===== config.mk =====
export PLATFORM = ihp-sg13g2
export DESIGN_NAME = fetch_prefetch_queue
export DESIGN_NICKNAME = d
export VERILOG_FILES = /design/src/rtl/fetch_prefetch_queue.sv
export SDC_FILE = /design/constraint.sdc
export NUM_CORES = 1
export LEC_CHECK = 0
export ABC_AREA = 0
export BUFFER_PORTS_ARGS = -buffer_cell sg13g2_buf_2
export CORE_UTILIZATION = 40
export DETAILED_ROUTE_END_ITERATION = 6
export PLACE_DENSITY = 0.58
export SLEW_MARGIN = 20
export SYNTH_ARGS = -nofsm -noshare
export SYNTH_HDL_FRONTEND = slang
export SYNTH_SLANG_ARGS = --single-unit

===== constraint.sdc =====
create_clock -name clk -period 2.54 [get_ports clk]
set_clock_uncertainty 0.15 [all_clocks]
set_input_delay 0.254 -clock clk [delete_from_list [all_inputs] [get_ports clk]]
set_output_delay 0.254 -clock clk [all_outputs]
set_load 0.01 [all_outputs]

===== src/rtl/fetch_prefetch_queue.sv =====
// Prefetch queue: sequential fetches over req/gnt/rvalid into a {pc,instr} FIFO for decode; PFQ_PERF_CNT_EN adds discard/issue counters.
// Latency grant->instr_valid is 2 cycles; StallF holds the head; fetch issue is reserved so a response never finds the queue full.
module fetch_prefetch_queue #(
    parameter int          DEPTH           = 4,
    parameter int          MAX_OUTSTANDING = 2,
    parameter logic [31:0] RESET_PC        = 32'h0000_0000
) (
    input  logic        clk,
    input  logic        reset,
    output logic        imem_req,
    output logic [31:0] imem_addr,
    input  logic        imem_gnt,
    input  logic        imem_rvalid,
    input  logic [31:0] imem_rdata,
    input  logic        PCSrcE,
    input  logic [31:0] PCTarget,
    input  logic        StallF,
    output logic        instr_valid,
    output logic [31:0] InstrF,
    output logic [31:0] pcF,
    output logic [31:0] PCPlus4F
`ifdef PFQ_PERF_CNT_EN
    ,
    output logic [15:0] discard_cnt,
    output logic [31:0] issue_cnt
`endif
);
    localparam int AW = $clog2(DEPTH);
    localparam int CW = AW + 1;
    localparam int TW = (MAX_OUTSTANDING > 1) ? $clog2(MAX_OUTSTANDING) : 1;
    localparam int OW = $clog2(MAX_OUTSTANDING + 1);
    localparam logic [31:0] NOP = 32'h0000_0013;

    logic [31:0]                fpc_q, fpc_d;
    logic [AW-1:0]              head_q, head_d, tail_q, tail_d;
    logic [CW-1:0]              count_q, count_d;
    logic [31:0]                q_pc    [DEPTH];
    logic [31:0]                q_instr [DEPTH];

    logic [TW-1:0]              trd_q, trd_d, twr_q, twr_d;
    logic [OW-1:0]              out_q, out_d;
    logic [MAX_OUTSTANDING-1:0] kill_q, kill_d;
    logic [31:0]                t_pc    [MAX_OUTSTANDING];

    logic        issue, trk_pop, push, pop;
    logic [31:0] occupancy;

    function automatic logic [TW-1:0] tinc(input logic [TW-1:0] p);
        return (p == TW'(MAX_OUTSTANDING - 1)) ? '0 : p + 1'b1;
    endfunction

    // Queue slots are reserved at grant time, so in-flight fetches count against DEPTH.
    assign occupancy = 32'(count_q) + 32'(out_q);
    assign imem_req  = !reset && !PCSrcE && (occupancy < 32'(DEPTH))
                       && (32'(out_q) < 32'(MAX_OUTSTANDING));
    assign imem_addr = fpc_q;

    assign issue   = imem_req && imem_gnt;
    assign trk_pop = imem_rvalid && (out_q != '0);
    assign push    = trk_pop && !kill_q[trd_q] && !PCSrcE;

    assign instr_valid = (count_q != '0);
    assign pop         = instr_valid && !StallF;
    assign InstrF      = instr_valid ? q_instr[head_q] : NOP;
    assign pcF         = instr_valid ? q_pc[head_q]    : 32'd0;
    assign PCPlus4F    = pcF + 32'd4;

    always_comb begin
        fpc_d   = fpc_q;
        head_d  = head_q;
        tail_d  = tail_q;
        count_d = count_q;
        trd_d   = trd_q;
        twr_d   = twr_q;
        out_d   = out_q;
        kill_d  = kill_q;

        if (PCSrcE)     fpc_d = {PCTarget[31:2], 2'b00};
        else if (issue) fpc_d = fpc_q + 32'd4;

        if (issue) begin
            twr_d         = tinc(twr_q);
            kill_d[twr_q] = 1'b0;
        end
        if (trk_pop) trd_d = tinc(trd_q);
        case ({issue, trk_pop})
            2'b10:   out_d = out_q + 1'b1;
            2'b01:   out_d = out_q - 1'b1;
            default: out_d = out_q;
        endcase

        // A redirect poisons every in-flight fetch; their responses still drain the tracker.
        if (PCSrcE) begin
            kill_d  = '1;
            head_d  = '0;
            tail_d  = '0;
            count_d = '0;
        end else begin
            if (push) tail_d = tail_q + 1'b1;
            if (pop)  head_d = head_q + 1'b1;
            case ({push, pop})
                2'b10:   count_d = count_q + 1'b1;
                2'b01:   count_d = count_q - 1'b1;
                default: count_d = count_q;
            endcase
        end
    end

    always_ff @(posedge clk or posedge reset) begin
        if (reset) begin
            fpc_q   <= RESET_PC;
            head_q  <= '0;
            tail_q  <= '0;
            count_q <= '0;
            trd_q   <= '0;
            twr_q   <= '0;
            out_q   <= '0;
            kill_q  <= '0;
        end else begin
            fpc_q   <= fpc_d;
            head_q  <= head_d;
            tail_q  <= tail_d;
            count_q <= count_d;
            trd_q   <= trd_d;
            twr_q   <= twr_d;
            out_q   <= out_d;
            kill_q  <= kill_d;
        end
    end

    always_ff @(posedge clk) begin
        if (issue) t_pc[twr_q] <= fpc_q;
        if (push) begin
            q_pc[tail_q]    <= t_pc[trd_q];
            q_instr[tail_q] <= imem_rdata;
        end
    end

`ifdef PFQ_PERF_CNT_EN
    logic [15:0] discard_cnt_q;
    logic [31:0] issue_cnt_q;

    always_ff @(posedge clk or posedge reset) begin
        if (reset) begin
            discard_cnt_q <= '0;
            issue_cnt_q   <= '0;
        end else begin
            if (trk_pop && !push && (discard_cnt_q != 16'hFFFF))
                discard_cnt_q <= discard_cnt_q + 16'd1;
            if (issue)
                issue_cnt_q <= issue_cnt_q + 32'd1;
        end
    end

    assign discard_cnt = discard_cnt_q;
    assign issue_cnt   = issue_cnt_q;
`endif
endmodule

# == Yosys cells after proc, flatten, opt, wreduce, memory -nomap -nowiden ==
# Memory sizes are Yosys's and may differ from the RTL's.
# Index checks and enable logic that the tools add are counted.
# classes
add_sub_neg,11
magnitude_cmp,5
n_eq_ne,4
n_mux,23
bitwise,2
n_reduce_logical,20
# op_table
op,count
two-way mux 32 bit,4
"adder 32 x 3 -> 32 bit, second input constant",2
two-way mux 2 bit,6
nonzero test 2 bit,5
logical AND 1 bit,9
two-way mux 1 bit,9
"adder 2 x 1 -> 2 bit, second input constant",3
case mux 3 bit (2 select lines),1
nonzero test 3 bit,2
adder 3 x 2 -> 4 bit,1
"equality test 2 x 1 -> 1 bit, second input constant",2
"equality test 2 bit, second input constant",2
logical NOT 1 bit,4
"less-than comparator 1 x 2 -> 1 bit, second input constant",2
"less-than comparator 4 x 3 -> 1 bit, second input constant",1
case mux 2 bit (2 select lines),1
"adder 3 x 1 -> 3 bit, second input constant",1
two-way mux 3 bit,1
"subtractor 3 x 1 -> 3 bit, second input constant",1
"adder 1 bit, second input constant",2
AND 2 bit,1
"less-than comparator 2 bit, second input constant",1
NOT 2 bit,1
"subtractor 2 x 1 -> 2 bit, second input constant",1
2 further kinds,2
# word_totals
regBits,45
ram_bits,320
input_bits,70
output_inout_bits,130
wordCells,76
mem_count,3
# memory_table
memory,words,width,rd,rd_clocked_by_memory_dff,wr,line,rtl
q_instr,4,32,1,0,1,38,logic [31:0] q_instr [DEPTH];
q_pc,4,32,1,0,1,37,logic [31:0] q_pc [DEPTH];
t_pc,2,32,1,0,1,43,logic [31:0] t_pc [MAX_OUTSTANDING];

# == Longest topological paths before layout ==
# logic_depth
depth_word,8
mapped_depth,10
depth_no_buf,7

# == Worst setup path after synthesis ==
# No wires, ideal clock.
# synth_timing
kind,flip-flop to output port
start,register head_q[0]
end,output PCPlus4F[22]
arrival_time_ns,1.511
required_time_ns,2.136
path_slack_ns,0.625
path_stages_with_launch,10
path_buffers,3
cell_sequence,dfrbpq_1 buf_8 buf_16 mux4_1 nand4_1 nor4_2 and4_1 buf_8 and4_1 mux2_1
# synth_between
elab_chain_len,3
# synth_lines
item,line,rtl
from (decl),35,"logic [AW-1:0] head_q, head_d, tail_q, tail_d;"
from (signal assigned),112,head_q <= '0;
from (signal assigned),121,head_q <= head_d;
memory read (4 x 32 bit),-,
two-way mux 32 bit,65,assign pcF = instr_valid ? q_pc[head_q] : 32'd0;
adder 32 x 3 -> 32 bit,66,assign PCPlus4F = pcF + 32'd4;
to (decl),21,output logic [31:0] PCPlus4F
# Every way passes these cells.

# == Final worst setup path ==
# layout_timing
start,register head_q[0]
end,output PCPlus4F[30]
# Same word-level chain as after synthesis.

==> reports/results.ini <==
[status]
outcome=finished clean

[drt]
avgViaCountPerCell=5.62
antenna_left=0
drt_iter0_markers=375
vias=11900
drcViolationCount=0
first_pass_iters=4
routed_wl_um=57800
wire_per_inst_um=27.3

[yosys]
synth_cell_types=35
synth_area_um2=30400
synth_seq_area_share_pct=56.5
ys_ff_latch=351
synth_area_per_cell_um2=21.0
yosys_warnings=1
synthCells=1448

[clock_network]
clk_latency_ns=0.33
cts.sinks=351
clockBufferDepth=3
htree_levels=3
clk_pin_slew_ns=0.02
cts_root_buf=buf_8
numCtsBuffers=53
cts_tree=done

[worst_setup_path]
reg2reg_depth=8
cp-start-kind=register
startpoint=head_q[0]$_DFFE_PP0P_
crit_fanout=6
crit_end=PCPlus4F[30]
r2r-start=trd_q$_DFFE_PP0P_
setup.worst_path.end_class=primary output
cp.arrival_ns=2.07
crit_type=register to primary output
cp_data_required_time_ns=2.14
rr_endpoint=q_pc[1][22]$_DFFE_PP_
reg2reg_slack_ns=0.42

[timing]
setup_viol=0
rsz0062_at_grt=yes
drv_fanout=0
tightest_slew_ns=0.433
holdWs_ns=0.0663
fmax_mhz=405
fin_tns_setup_ns=0
fin_crit_sh_pct=97.3
final.min_clock_period_ns=2.47
maxSlewViolCount=0
maxSlewHeadroom_pct=82.7
hold_viol=0

[place]
portBuffers=191
placed_area_um2=34500
dpl.hpwl_um=44800
place.gp.congestion=0.550
dp.cells=1980

[finish]
fillers=4069
final_cells=2116
multi_input_area_um2=12000
fin_area_um2=38200
final_nets=2183
drive_gt1_share_pct=14.5
areaGrowthSynthToFinish_pct=25.7
antenna_cells=0
regArea_um2=17200

[grt]
antenna_found_initial=0
grt_usage_pct=7.72
use_metal4_pct=0.00438
grt.metal2_usage_pct=17.5
grt_pass1_vias=12800
grtUsagemetal3_pct=13.7
overflow=0
grt_busiest_layer=Metal2
grt_pass1_wl_um=89500
grt_max_degree=9

[hold_path]
holdCritPathClass=primary input to register
min-delay-start=StallF

[power_and_ir_drop]
power_w=0.0159
power_density_nw_per_um2=416
leakage_nw=2550
peakVddDrop_mv=6.30

[floorplanning]
die_h_um=311
dieArea_um2=96600
initial_utilization_pct=40.6
die_x_um=311
io_pins=200
row_count=72
coreArea_um2=75000
nWellTaps=0

[flow_run]
maxCapViolations=0

-- Yosys cell counts --
cell	n	area share, %
a21o_1	4	0.17
a21oi_1	106	3.2
a22oi_1	12	0.43
and2_1	56	1.7
and3_1	7	0.29
and4_1	6	0.29
buf_1	88	2.1
buf_16	1	0.15
buf_2	25	0.75
buf_4	2	0.095
buf_8	5	0.39
dfrbpq_1	351	57
inv_1	30	0.54
inv_2	1	0.024
mux2_1	186	11
mux4_1	61	7.6
nand2_1	144	3.4
nand2_2	1	0.036
nand2b_1	7	0.21
nand3_1	29	0.86
nand3b_1	3	0.13
nand4_1	12	0.43
nor2_1	99	2.4
nor2b_1	37	1.1
nor3_1	10	0.30
nor3_2	1	0.054
nor4_1	4	0.14
nor4_2	4	0.29
o21ai_1	109	3.3
or2_1	5	0.15
or4_1	2	0.095
tiehi	1	0.024
tielo	1	0.024
xnor2_1	22	1.0
xor2_1	16	0.76
-- final cells by class --
cell class                 instances  share of cell area, %
tie                              314                   5.96
multi-input combinational        943                   31.5
clock buffer                      57                   6.25
inverter                          31                  0.451
timing repair buffer             419                   10.9
sequential                       351                   45.0
clock inverter                     1                 0.0142
-- stage by stage --
| stage | utilization [%] | setup slack, ns |
|---|---|---|
| floorplan | - | 0.625 |
| global placement | 46.1 | 0.0712 |
| detailed placement | 46.1 | 0.0274 |
| CTS | 50.8 | -0.0119 |
| global route | 51.0 | -0.0749 |
| finish | 51.0 | 0.0682 |
-- report_power, final --
group / total (W) / internal [W] / switching [W]
logic: 0.00214 / 0.00108 / 0.00106
clock network: 0.00460 / 0.00299 / 0.00161
registers: 0.00917 / 0.00881 / 0.000362
total: 0.0159 / 0.0129 / 0.00302
-- worst max-delay path, stage by stage, from the launching register on --
cell and delay, ns:
dfrbpq_2 0.22, buf_8 0.10, mux4_1 0.23, nand4_1 0.15, nor4_2 0.16, buf_8 0.13, and4_2 0.26, buf_2 0.12
nand3_1 0.09, mux2_1 0.18, buf_2 0.10
-- registers in the layout (all words and copies together), names as in the netlist --
| register | count |
|---|---|
| imem_addr | 30 |
| tail_q | 2 |
| q_pc | 120 |
| t_pc | 60 |
| count_q | 3 |
| kill_q | 2 |
| out_q | 2 |
| head_q | 2 |
| trd_q | 1 |
| q_instr | 128 |
| twr_q | 1 |
-- cell families after synthesis --
| family | count (synthesis) | synth area share, % |
|---|---|---|
| simple gates | 427 | 11.8 |
| flops | 351 | 56.5 |
| mux | 247 | 18.7 |
| compound gates | 231 | 7.01 |
| buf+inv | 152 | 4.04 |
| xor+xnor | 38 | 1.81 |
| other cells | 2 | 0.0477 |
-- cell usage in the layout, fill, tap and decap left out, drive strengths merged, types with 61 or more instances in the layout --
| master | synthesis | routed |
|---|---|---|
| mux2 | 186 | 186 |
| buf | 121 | 413 |
| dlygate4sd3 | 0 | 63 |
| a21oi | 106 | 106 |
| nor2 | 99 | 99 |
| tiehi | 1 | 308 |
| o21ai | 109 | 109 |
| nand2 | 145 | 145 |
| mux4 | 61 | 61 |
| dfrbpq | 351 | 351 |
-- worst min-delay path by stage --
stage	end	slack, ns	cells after the start
after floorplan	t_pc[0][18]$_DFFE_PP_	0.11	2
after global placement	t_pc[0][18]$_DFFE_PP_	0.12	2
after detailed placement	t_pc[0][20]$_DFFE_PP_	0.13	2
after CTS	count_q[1]$_DFFE_PP0P_	0.04	4
after global routing	imem_addr[12]$_DFFE_PP0P_	0.05	2
final	count_q[1]$_DFFE_PP0P_	0.07	4
-- per-layer routing --
layer / part of all wire, % / wire length [um]
Metal2: 50 / 28900
Metal3: 49 / 28400
Metal4: 0.94 / 543
Metal5: 0 / 0
-- what timing repair did --
action | CTS | global route
cloned | 0 | 0
pin swaps | 4 | 15
gates resized for setup | 17 | 15
endpoints found under the setup margin | 40 | 26
setup buffers | 6 | 9
endpoints found under the hold margin | 158 | 0
hold buffers | 63 | 0
No activity file was read; power rests on OpenSTA's default activity.
